File: src/rtl/risc_pkg.sv
// risc_pkg: opcodes, ALU encodings, control states and instruction field positions for the 8-bit RISC core
package risc_pkg;
  localparam logic [3:0] OP_ADD  = 4'h0;
  localparam logic [3:0] OP_SUB  = 4'h1;
  localparam logic [3:0] OP_AND  = 4'h2;
  localparam logic [3:0] OP_OR   = 4'h3;
  localparam logic [3:0] OP_NOT  = 4'h4;
  localparam logic [3:0] OP_ADDI = 4'h5;
  localparam logic [3:0] OP_LDI  = 4'h6;
  localparam logic [3:0] OP_BEQZ = 4'h7;
  localparam logic [3:0] OP_HALT = 4'hF;
  localparam logic [2:0] ALU_ADD = 3'b000;
  localparam logic [2:0] ALU_SUB = 3'b001;
  localparam logic [2:0] ALU_AND = 3'b010;
  localparam logic [2:0] ALU_OR  = 3'b011;
  localparam logic [2:0] ALU_NOT = 3'b100;
  localparam int OP_HI = 15;
  localparam int OP_LO = 12;
  localparam int RD_HI = 11;
  localparam int RD_LO = 10;
  localparam int RS_HI = 9;
  localparam int RS_LO = 8;
  localparam int IMM_HI = 7;
  localparam int IMM_LO = 0;
  typedef enum logic [1:0] {S_FETCH, S_DECODE, S_EXECUTE, S_HALT} state_t;
endpackage

File: src/rtl/regfile4x8.sv
// regfile4x8: four 8-bit registers, two operand read ports, one debug read port, one synchronous write port
module regfile4x8 (
  input  logic       clk,
  input  logic       reset,
  input  logic       we,
  input  logic [1:0] waddr,
  input  logic [7:0] wdata,
  input  logic [1:0] raddr_a,
  input  logic [1:0] raddr_b,
  input  logic [1:0] dbg_sel,
  output logic [7:0] rdata_a,
  output logic [7:0] rdata_b,
  output logic [7:0] dbg_data
);
  logic [7:0] r [4];
  always_ff @(posedge clk or posedge reset)
    if (reset) r <= '{default: 8'h00};
    else if (we) r[waddr] <= wdata;
  assign rdata_a  = r[raddr_a];
  assign rdata_b  = r[raddr_b];
  assign dbg_data = r[dbg_sel];
endmodule

File: src/rtl/risc_ctrl_fsm.sv
// risc_ctrl_fsm: multicycle fetch/decode/execute control unit driving an external combinational ALU.
// RISC_CTRL_BRANCH_EN turns opcode 0x7 into BEQZ; otherwise 0x7 is illegal.
module risc_ctrl_fsm
  import risc_pkg::*;
#(
  parameter int PC_W = 8
) (
  input  logic            clk,
  input  logic            reset,
  output logic            imem_req,
  output logic [PC_W-1:0] imem_addr,
  input  logic            imem_ack,
  input  logic [15:0]     imem_rdata,
  output logic [2:0]      alu_control,
  output logic [7:0]      alu_a,
  output logic [7:0]      alu_b,
  input  logic [7:0]      alu_result,
  input  logic [1:0]      dbg_sel,
  output logic [7:0]      dbg_data,
  output logic            halted,
  output logic            illegal
);
  state_t state, state_nx;
  logic [15:0] ir;
  logic [PC_W-1:0] pc;
  logic [3:0] op;
  logic [1:0] rd, rs;
  logic [7:0] imm, rd_val, rs_val, a_nx, b_nx;
  logic [2:0] ctl_nx;
  logic op_alu, op_br, dec_alu;
  assign op  = ir[OP_HI:OP_LO];
  assign rd  = ir[RD_HI:RD_LO];
  assign rs  = ir[RS_HI:RS_LO];
  assign imm = ir[IMM_HI:IMM_LO];
  assign op_alu = op <= OP_LDI;
`ifdef RISC_CTRL_BRANCH_EN
  assign op_br = op == OP_BEQZ;
`else
  assign op_br = 1'b0;
`endif
  assign dec_alu   = state == S_DECODE && op_alu;
  assign imem_req  = state == S_FETCH;
  assign imem_addr = pc;
  assign halted    = state == S_HALT;
  regfile4x8 u_rf (
    .clk(clk), .reset(reset), .we(state == S_EXECUTE), .waddr(rd), .wdata(alu_result),
    .raddr_a(rd), .raddr_b(rs), .dbg_sel(dbg_sel),
    .rdata_a(rd_val), .rdata_b(rs_val), .dbg_data(dbg_data)
  );
  always_ff @(posedge clk or posedge reset)
    if (reset) state <= S_FETCH;
    else state <= state_nx;
  always_comb begin
    state_nx = state;
    state_nx = state == S_FETCH   ? (imem_ack ? S_DECODE : S_FETCH) :
               state == S_DECODE  ? (op_alu ? S_EXECUTE : op == OP_HALT ? S_HALT : S_FETCH) :
               state == S_EXECUTE ? S_FETCH : S_HALT;
    ctl_nx = op == OP_SUB ? ALU_SUB : op == OP_AND ? ALU_AND : op == OP_OR ? ALU_OR :
             op == OP_NOT ? ALU_NOT : ALU_ADD;
    a_nx = op == OP_LDI ? 8'h00 : rd_val;
    b_nx = op == OP_NOT ? 8'h00 : (op == OP_ADDI || op == OP_LDI) ? imm : rs_val;
  end
  // ALU drive registers are loaded only on the DECODE->EXECUTE edge, so they read zero elsewhere
  always_ff @(posedge clk or posedge reset)
    if (reset) begin
      ir          <= '0;
      pc          <= '0;
      alu_control <= ALU_ADD;
      alu_a       <= '0;
      alu_b       <= '0;
      illegal     <= 1'b0;
    end else begin
      if (state == S_FETCH && imem_ack) begin
        ir <= imem_rdata;
        pc <= pc + PC_W'(1);
      end
      if (state == S_DECODE && op_br && rs_val == 8'h00) pc <= PC_W'(imm);
      if (state == S_DECODE && !op_alu && !op_br && op != OP_HALT) illegal <= 1'b1;
      alu_control <= dec_alu ? ctl_nx : ALU_ADD;
      alu_a       <= dec_alu ? a_nx : 8'h00;
      alu_b       <= dec_alu ? b_nx : 8'h00;
    end
endmodule

File: config.mk
export PLATFORM = ihp-sg13g2
export DESIGN_NAME = risc_ctrl_fsm
export DESIGN_NICKNAME = d
export VERILOG_FILES = /design/src/rtl/risc_pkg.sv /design/src/rtl/regfile4x8.sv /design/src/rtl/risc_ctrl_fsm.sv
export SDC_FILE = /design/constraint.sdc
export NUM_CORES = 1
export LEC_CHECK = 0
export BUFFER_PORTS_ARGS = -buffer_cell sg13g2_buf_2
export CAP_MARGIN = 20
export CORE_ASPECT_RATIO = 0.7
export CORE_MARGIN = 35
export CORE_UTILIZATION = 51
export DETAILED_ROUTE_END_ITERATION = 16
export PLACE_DENSITY = 0.87
export SLEW_MARGIN = 20
export SYNTH_ARGS = -nofsm -noshare
export SYNTH_HDL_FRONTEND = slang
export SYNTH_SLANG_ARGS = --single-unit
File: constraint.sdc
create_clock -name clk -period 2.1 [get_ports clk]
set_input_delay 0.63 -clock clk [delete_from_list [all_inputs] [get_ports clk]]
set_output_delay 0.63 -clock clk [all_outputs]
set_load 0.05 [all_outputs]
==> results of run 1 <==
==> per-stage QoR <==
| stage | hold WS (ns) | area (um2) |
|---|---|---|
| final | 0.277 | 7670 |
| after global routing | 0.301 | 7670 |
| after CTS | 0.282 | 7670 |
| after detailed placement | 0.268 | 7260 |
| after global placement | 0.266 | 7260 |
| after floorplan | 0.300 | 6670 |
==> cells by family after synthesis <==
kind of cell           after synthesis
buffers and inverters               17
multiplexers                        72
flip-flops                          78
AO/OA/AOI/OAI                       12
AND/OR/NAND/NOR                     57
XOR/XNOR                            11
==> registers in the layout, summed over array words and instances, names as in the netlist <==
name,flops
ir,16
illegal,1
alu_b,8
alu_a,8
alu_control,3
u_rf.r,32
state,2
imem_addr,8
==> critical path, cell delays in order <==
cell    delay, ns
buf_2        0.20
mux4_1       0.30
buf_2        0.15
==> layout by cell type, fill, tap and decap left out, types with 5 or more instances in the layout <==
cell / synthesis / final
dfrbpq_1: 78 / 78
buf_2: 5 / 66
mux2_1: 47 / 47
mux4_1: 24 / 24
buf_1: 2 / 22
buf_8: 2 / 16
and2_1: 12 / 12
a21oi_1: 11 / 11
nor4_1: 11 / 11
nor3_1: 10 / 10
xnor2_1: 8 / 8
inv_1: 4 / 5
==> worst max path at each step <==
stage                    start  cells after the start     endpoint
floorplan           dbg_sel[0]                      2  dbg_data[0]
global placement    dbg_sel[0]                      3  dbg_data[6]
detailed placement  dbg_sel[0]                      3  dbg_data[6]
CTS                 dbg_sel[0]                      3  dbg_data[6]
global route        dbg_sel[0]                      3  dbg_data[6]
finish              dbg_sel[0]                      3  dbg_data[6]
==> layout make-up <==
cell class                 count  area share
timing repair buffer          88      0.0989
inverter                       6     0.00544
clock inverter                 2     0.00142
multi-input combinational    152       0.345
clock buffer                  17      0.0511
sequential                    78       0.498
==> power breakdown <==
group          internal [mW]  total, mW  switching, mW
clock                  0.576      0.946          0.370
sequential              2.88       3.27          0.394
combinational           1.04       2.13           1.09
==> metal layers <==
layer,share of wire,GRT usage,up-vias
Metal1,-,-,1210
Metal2,0.51,0.113,1065
Metal3,0.48,0.0915,18
Metal4,0.0061,0,0
Metal5,0,0,-
==> results by group, run 1 <==
STA
  – Final number of setup-violating endpoints: 0
  – Actual slew at the worst max-slew pin: 0.551 ns
  – Setup_tns: 0 ns
  – Layout Skew: 0.00652 ns
  – F_max: 0.522 GHz
  – Slew Limit Fails: 0
  – Max-fanout violation count: 1
  – Final Hold Viols: 0
  – Fin crit period: 1.92 ns
  – Slew margin rel.: 0.780
  – Setup slack after layout: 0.185 ns
  – RSZ-0062 raised after global routing: false
  – Final Cycle Share: 0.912

Synth
  – Mux cell area share after synthesis: 0.268
  – Cell variety after synth: 32
  – Post-Syn Area: 6670 um2
  – Main synth FF type: dfrbpq_1
  – Most common cell in the netlist: dfrbpq_1
  – Synth Area per Inst: 27.0 um2
  – Xor-xnor portion of the synthesized cell area: 0.0239
  – Synth warn: 1
  – Synth Register Bits: 78
  – Synth top cells by count: dfrbpq_1 (78), mux2_1 (47), mux4_1 (24), and2_1 (12)
  – Area fraction in compound gates after synthesis: 0.0169
  – Syn_nets: 276
  – Synth top area share: 0.573
  – Simple-Gate Fraction of Synth Area: 0.0876
  – Seq/Total Area, Yosys: 0.573
  – Cell type with the largest total area after synthesis: dfrbpq_1
  – Syn Inst Count: 247
  – Top cells by area, synth: dfrbpq_1 (57%), mux4_1 (14%), mux2_1 (13%), nor4_1 (1.8%), xnor2_1 (1.7%)
  – Largest family of logic cells by synthesized area: multiplexers

Placement
  – Detailed Place HPWL: 10200 um
  – Dpl ws: 0.191 ns
  – Buffers on Ports: 66
  – # placed instances: 324
  – GP Congestion: 0.526

Die
  – Std cell rows: 24
  – Die W: 207 um
  – Core Footprint: 12400 um2
  – # Taps: 0
  – Vert. Die Dim: 166 um
  – Die ar.: 34200 um2
  – Starting density of the core: 0.539
  – Ports: 67

Final layout
  – Fin cells: 343
  – Core Util, Final: 0.620
  – N_diodes: 0
  – Storage element area: 3820 um2
  – Proportion of layout cells with a drive suffix above 1: 0.274
  – Filler cell count: 567
  – Layout overhead on the synthesized area: 14.9%
  – Nets: 372
  – Area of the multi-input gates: 2640 um2

Drt
  – Wire length per cell: 38.3 um
  – Iteration-0 DRC Markers: 118
  – Wire length on Metal2: 6700 um
  – DRT Wirelength: 13100 um
  – Metal4 Wirelength: 80 um
  – Drt drc: 0
  – Detail Route Antenna Nets: 0
  – Vias per cell: 6.69
  – DR WL Metal3: 6340 um
  – Via count: 2293
  – Detailed-router iteration count before antenna repair: 4

Clock tree
  – Resized cells post-CTS: 0
  – Clock Pin Slew Worst Setup and Hold Paths: 0.03 ns
  – Max Root-Sink Buffers: 2
  – Insertion delay to the later sink of the worst-skew pair: 0.34 ns
  – CTS Sinks: 78
  – Setup repair bufs after CTS: 0
  – TritonCTS clock tree: done
  – H-tree Lvls: 4
  – TritonCTS Buffers: 17
  – CTS root buf: buf_4
  – Hold_buf cts: 0

Global route
  – Remaining global-route overflow: 0
  – Largest net degree at the start of global routing: 17
  – Global-route wire length before repair: 19100 um
  – Number of global-route vias before repair: 2507
  – Initial antenna violation count: 0
  – Total GRT Usage: 0.0506

Pwr
  – Maximum VDD drop: 11100 uV
  – PwrDens: 828 nW/um2
  – Design Power: 6.35 mW
  – P_leak: 350 nW

Setup path
  – Worst R2R End: u_rf.r[18]$_DFFE_PP0P_
  – Crit Path Category: in2out
  – Crit Path Max Fanout: 8
  – Worst Setup Start Kind: input port
  – CP Capture Type: primary output
  – Required @ worst endpoint: 1.47 ns
  – Reg2reg setup slack: 0.90 ns
  – Worst EP arrival: 1.29 ns
  – Reg-to-reg critical path startpoint: ir[10]$_DFFE_PP0P_
  – Worst R2R Path Depth: 3

Min path
  – Worst hold-check path type: reg2reg
  – Hold wc startpoint: imem_addr[7]$_DFFE_PP0P_
  – WHS Path Cells: 1
  – Hold Path End: imem_addr[7]$_DFFE_PP0P_

Run
  – Maximum capacitance violations: 0

Status
  – Status: finished, violations left
  – Failing checks: max-fanout violations
(Power assumes the default switching activity.)
==> run 2: changes to the inputs <==
- CORE_UTILIZATION: 51 -> 56
- PLACE_DENSITY: 0.87 -> 0.91
- SKIP_CTS_REPAIR_TIMING: not set -> 1
- clock period: 2.1 -> 1.8 ns (I/O delays scaled with it)
==> run 2 against run 1 <==
Net effect: the flow still finishes with violations (max-fanout violations); cell area is essentially flat; final cell count grew 0.29%; sequential cell count is the same; total power grew 17%; worst setup slack lost 0.099 ns; largest power group unchanged; highest routed layer unchanged.
==> results by group, run 2 (synthesis results as in run 1) <==
Status
  – Status: finished, violations left
  – Failing checks: max-fanout violations

Setup path
  – Reg2reg setup slack: 0.58 ns
  – Required @ worst endpoint: 1.26 ns
  – CP Capture Type: primary output
  – Reg-to-reg critical path startpoint: ir[10]$_DFFE_PP0P_
  – Worst R2R End: u_rf.r[16]$_DFFE_PP0P_
  – CP max stage delay: 0.29 ns
  – Worst Setup Start Kind: input port
  – Worst R2R Path Depth: 4
  – Worst EP arrival: 1.17 ns
  – Crit Path Max Fanout: 8
  – Crit Path Category: in2out
  – Cells along the critical path: buf_2, mux4_1, buf_2
  – Slowest stage cell on the critical path: mux4_1
  – Most used cell, CP: buf_2

Run
  – Maximum capacitance violations: 0

Global route
  – Largest net degree at the start of global routing: 17
  – Remaining global-route overflow: 0
  – Total GRT Usage: 0.0543
  – Number of global-route vias before repair: 2498
  – Initial antenna violation count: 0
  – Global-route wire length before repair: 19200 um

Die
  – Starting density of the core: 0.590
  – Die ar.: 32300 um2
  – Die W: 200 um
  – Ports: 67
  – # Taps: 0
  – Vert. Die Dim: 161 um
  – Core Footprint: 11300 um2
  – Std cell rows: 23

Drt
  – DRT Wirelength: 13200 um
  – Wire length per cell: 38.3 um
  – Detail Route Antenna Nets: 0
  – Detailed-router iteration count before antenna repair: 4
  – Vias per cell: 6.74
  – Drt drc: 0
  – Iteration-0 DRC Markers: 184
  – Via count: 2319

Final layout
  – Area of the multi-input gates: 2640 um2
  – Layout overhead on the synthesized area: 15.0%
  – Proportion of layout cells with a drive suffix above 1: 0.273
  – Nets: 373
  – Most frequent cells in the layout: dfrbpq_1 (78), buf_2 (66), mux2_1 (47)
  – Final instance area: 7670 um2
  – Registers with the most flip-flops: u_rf.r x32, ir x16
  – Commonest non-fill, non-tap cell in the layout: dfrbpq_1
  – Core Util, Final: 0.679
  – Filler cell count: 467
  – Fin cells: 344
  – N_diodes: 0
  – Max FFs per register: 32
  – Storage element area: 3820 um2
  – Largest register by flop count: u_rf.r

Pwr
  – Design Power: 7.41 mW
  – PwrDens: 966 nW/um2
  – Maximum VDD drop: 7820 uV
  – P_leak: 288 nW

STA
  – Final number of setup-violating endpoints: 0
  – F_max: 0.583 GHz
  – Slew margin rel.: 0.876
  – Final Hold Viols: 0
  – RSZ-0062 raised after global routing: false
  – Setup slack after layout: 0.0859 ns
  – Setup_tns: 0 ns
  – Slew Limit Fails: 0
  – Max-fanout violation count: 1
  – Layout Skew: 0.00422 ns
  – Hold WS: 0.292 ns
  – Actual slew at the worst max-slew pin: 0.310 ns
  – Fin crit period: 1.71 ns
  – Final Cycle Share: 0.952

Placement
  – Dpl ws: 0.0728 ns
  – # placed instances: 325
  – Buffers on Ports: 66
  – Detailed Place HPWL: 10200 um
  – GP Congestion: 0.532
  – Post-DP Area: 7270 um2

Clock tree
  – CTS Sinks: 78
  – TritonCTS clock tree: done
  – Max Root-Sink Buffers: 2
  – Insertion delay to the later sink of the worst-skew pair: 0.33 ns
  – CTS root buf: buf_4
  – TritonCTS Buffers: 17
  – Clock Pin Slew Worst Setup and Hold Paths: 0.03 ns
  – H-tree Lvls: 4

Min path
  – Hold wc startpoint: illegal$_DFFE_PP0P_
  – Worst hold-check path type: reg2reg
  – Hold Path End: illegal$_DFFE_PP0P_
  – WHS Path Cells: 1
run 2: cell count changes in the layout (fill, tap and decap cells not counted), sizes merged:
cell and change:
buf +1
run 2: final cells by class:
cell class,instances,area share
clock buffer,17,0.0511
clock inverter,2,0.00142
inverter,6,0.00544
multi-input combinational,152,0.344
sequential,78,0.498
timing repair buffer,89,0.0998
run 2: metal layers:
layer	global-route usage	routed length, um	up-vias
Metal1	-	-	1209
Metal2	0.127	6930	1089
Metal3	0.0936	6160	21
Metal4	0	94	0
Metal5	0	0	-
run 2: worst max-delay path, delay by kind of cell:
family / cells / cell delay, ns
buf+inv: 2 / 0.34
mux: 1 / 0.29
run 2: worst max-delay path by stage:
stage | startpoint | endpoint | cells after the start
floorplan | dbg_sel[0] | dbg_data[0] | 2
global placement | dbg_sel[0] | dbg_data[3] | 3
detailed placement | dbg_sel[0] | dbg_data[4] | 3
CTS | dbg_sel[0] | dbg_data[4] | 3
global route | dbg_sel[0] | dbg_data[4] | 3
finish | dbg_sel[0] | dbg_data[4] | 3
run 2: power by group:
| part | internal, mW | total (mW) | switching, mW |
|---|---|---|---|
| Sequential | 3.36 | 3.86 | 0.505 |
| Combinational | 1.20 | 2.44 | 1.24 |
| Clock | 0.672 | 1.10 | 0.432 |
| Total | 5.23 | 7.41 | 2.18 |
==> run 3: changes to the inputs <==
- CORE_ASPECT_RATIO: 0.7 -> not set
==> run 3 against run 2 <==
Net effect: the run still ends with max-fanout violations unresolved; core utilization is 0.90 points lower; wire length is 1.4% lower; clock skew is 0.0072 ns higher; final cell count is 0.87% higher; non-clock buffer count is 3 higher; sequential cell count stayed put; sequential share of layout area is 0.30 points lower; total power is 0.11% higher.
==> results by group, run 3 (synthesis results as in run 1) <==
Status
  – Status: finished, violations left
  – Failing checks: max-fanout violations

Final layout
  – Registers with the most flip-flops: u_rf.r x32, ir x16
  – Commonest non-fill, non-tap cell in the layout: dfrbpq_1
  – Max FFs per register: 32
  – Layout overhead on the synthesized area: 15.7%
  – Nets: 376
  – Fin cells: 347
  – N_diodes: 0
  – Largest register by flop count: u_rf.r
  – Storage element area: 3820 um2
  – Area of the multi-input gates: 2640 um2
  – Most frequent cells in the layout: dfrbpq_1 (78), buf_2 (67), mux2_1 (47)
  – Proportion of layout cells with a drive suffix above 1: 0.280
  – Final instance area: 7720 um2
  – Filler cell count: 484

STA
  – RSZ-0062 raised after global routing: false
  – Slew margin rel.: 0.867
  – Max-fanout violation count: 1
  – Slew Limit Fails: 0
  – Actual slew at the worst max-slew pin: 0.334 ns
  – Hold WS: 0.277 ns
  – Layout Skew: 0.0114 ns
  – F_max: 0.604 GHz
  – Final Hold Viols: 0
  – Fin crit period: 1.65 ns
  – Final number of setup-violating endpoints: 0
  – Final Cycle Share: 0.919
  – Setup_tns: 0 ns

Min path
  – Hold wc startpoint: imem_addr[7]$_DFFE_PP0P_
  – Worst hold-check path type: reg2reg

Drt
  – Vias per cell: 6.84
  – Detailed-router iteration count before antenna repair: 4
  – Drt drc: 0
  – Via count: 2372
  – Metal4 Wirelength: 372 um
  – Iteration-0 DRC Markers: 93
  – Wire length per cell: 37.4 um
  – DRT Wirelength: 13000 um
  – Detail Route Antenna Nets: 0
  – Wire length on Metal2: 7310 um
  – DR WL Metal3: 5300 um

Setup path
  – CP Launch Point: dbg_sel[0]
  – Crit Path Category: in2out
  – Worst EP arrival: 1.11 ns
  – Cells along the critical path: buf_2, buf_8, mux4_1, buf_2
  – Crit Path Max Fanout: 7
  – CP Capture Type: primary output
  – Reg2reg setup slack: 0.52 ns
  – Reg-to-reg critical path startpoint: ir[10]$_DFFE_PP0P_
  – Required @ worst endpoint: 1.26 ns
  – Worst Setup Start Kind: input port
  – Slowest stage cell on the critical path: mux4_1
  – CP max stage delay: 0.23 ns
  – Most used cell, CP: buf_2

Pwr
  – P_leak: 301 nW
  – Maximum VDD drop: 7180 uV
  – PwrDens: 961 nW/um2
  – Design Power: 7.42 mW

Clock tree
  – H-tree Lvls: 4
  – CTS root buf: buf_4
  – TritonCTS clock tree: done
  – Clock Pin Slew Worst Setup and Hold Paths: 0.03 ns
  – TritonCTS Buffers: 17
  – CTS Sinks: 78
  – Insertion delay to the later sink of the worst-skew pair: 0.34 ns
  – Max Root-Sink Buffers: 2

Placement
  – # placed instances: 328
  – Detailed Place HPWL: 10100 um
  – Post-DP Area: 7320 um2
  – Buffers on Ports: 66
  – GP Congestion: 0.527

Global route
  – Total GRT Usage: 0.0554
  – Initial antenna violation count: 0
  – Largest net degree at the start of global routing: 17
  – Remaining global-route overflow: 0
  – Global-route wire length before repair: 18900 um
  – Number of global-route vias before repair: 2396

Die
  – Die W: 179 um
  – Std cell rows: 28
  – Starting density of the core: 0.579
  – Die ar.: 32100 um2
  – Core Footprint: 11500 um2
  – Vert. Die Dim: 179 um
  – Ports: 67
  – # Taps: 0

Run
  – Maximum capacitance violations: 0
run 3: area by class of cell:
| cell class | count | area share |
|---|---|---|
| inverters | 6 | 0.00540 |
| flip-flops and latches | 78 | 0.495 |
| multi-input cells | 152 | 0.342 |
| clock buffers | 17 | 0.0508 |
| repair buffers | 92 | 0.105 |
| clock inverters | 2 | 0.00141 |
run 3: per-stage QoR:
step	setup WS [ns]	utilization
after CTS	0.147	0.670
after global placement	0.149	0.635
after global routing	0.130	0.670
after detailed placement	0.151	0.635
final	0.145	0.670
after floorplan	0.154	-
run 3: critical path: cells and delay by family:
family                 cells  cell delay, ns
muxes                      1            0.23
buffers and inverters      3            0.33
run 3: where the power goes:
group / internal, mW / total, mW / switching, mW
clock network: 0.673 / 1.10 / 0.429
registers: 3.36 / 3.87 / 0.510
logic: 1.20 / 2.45 / 1.24
run 3: routing by layer:
metal / share of wire / vias up / global-route usage
Metal4: 0.029 / 2 / 0
Metal5: 0.0015 / - / 0
Metal1: - / 1220 / -
Metal2: 0.56 / 1099 / 0.150
Metal3: 0.41 / 51 / 0.0790
run 3: path summary, 6_finish.rpt:
check / end / cells past startpoint
worst min-delay path: imem_addr[7]$_DFFE_PP0P_ / 1
max in group asynchronous: u_rf.r[23]$_DFFE_PP0P_ / 4
min in group asynchronous: alu_control[0]$_DFF_PP0_ / 2
worst max-delay path: dbg_data[2] / 4
worst max register to register: u_rf.r[21]$_DFFE_PP0P_ / 4
worst min register to register: imem_addr[7]$_DFFE_PP0P_ / 1
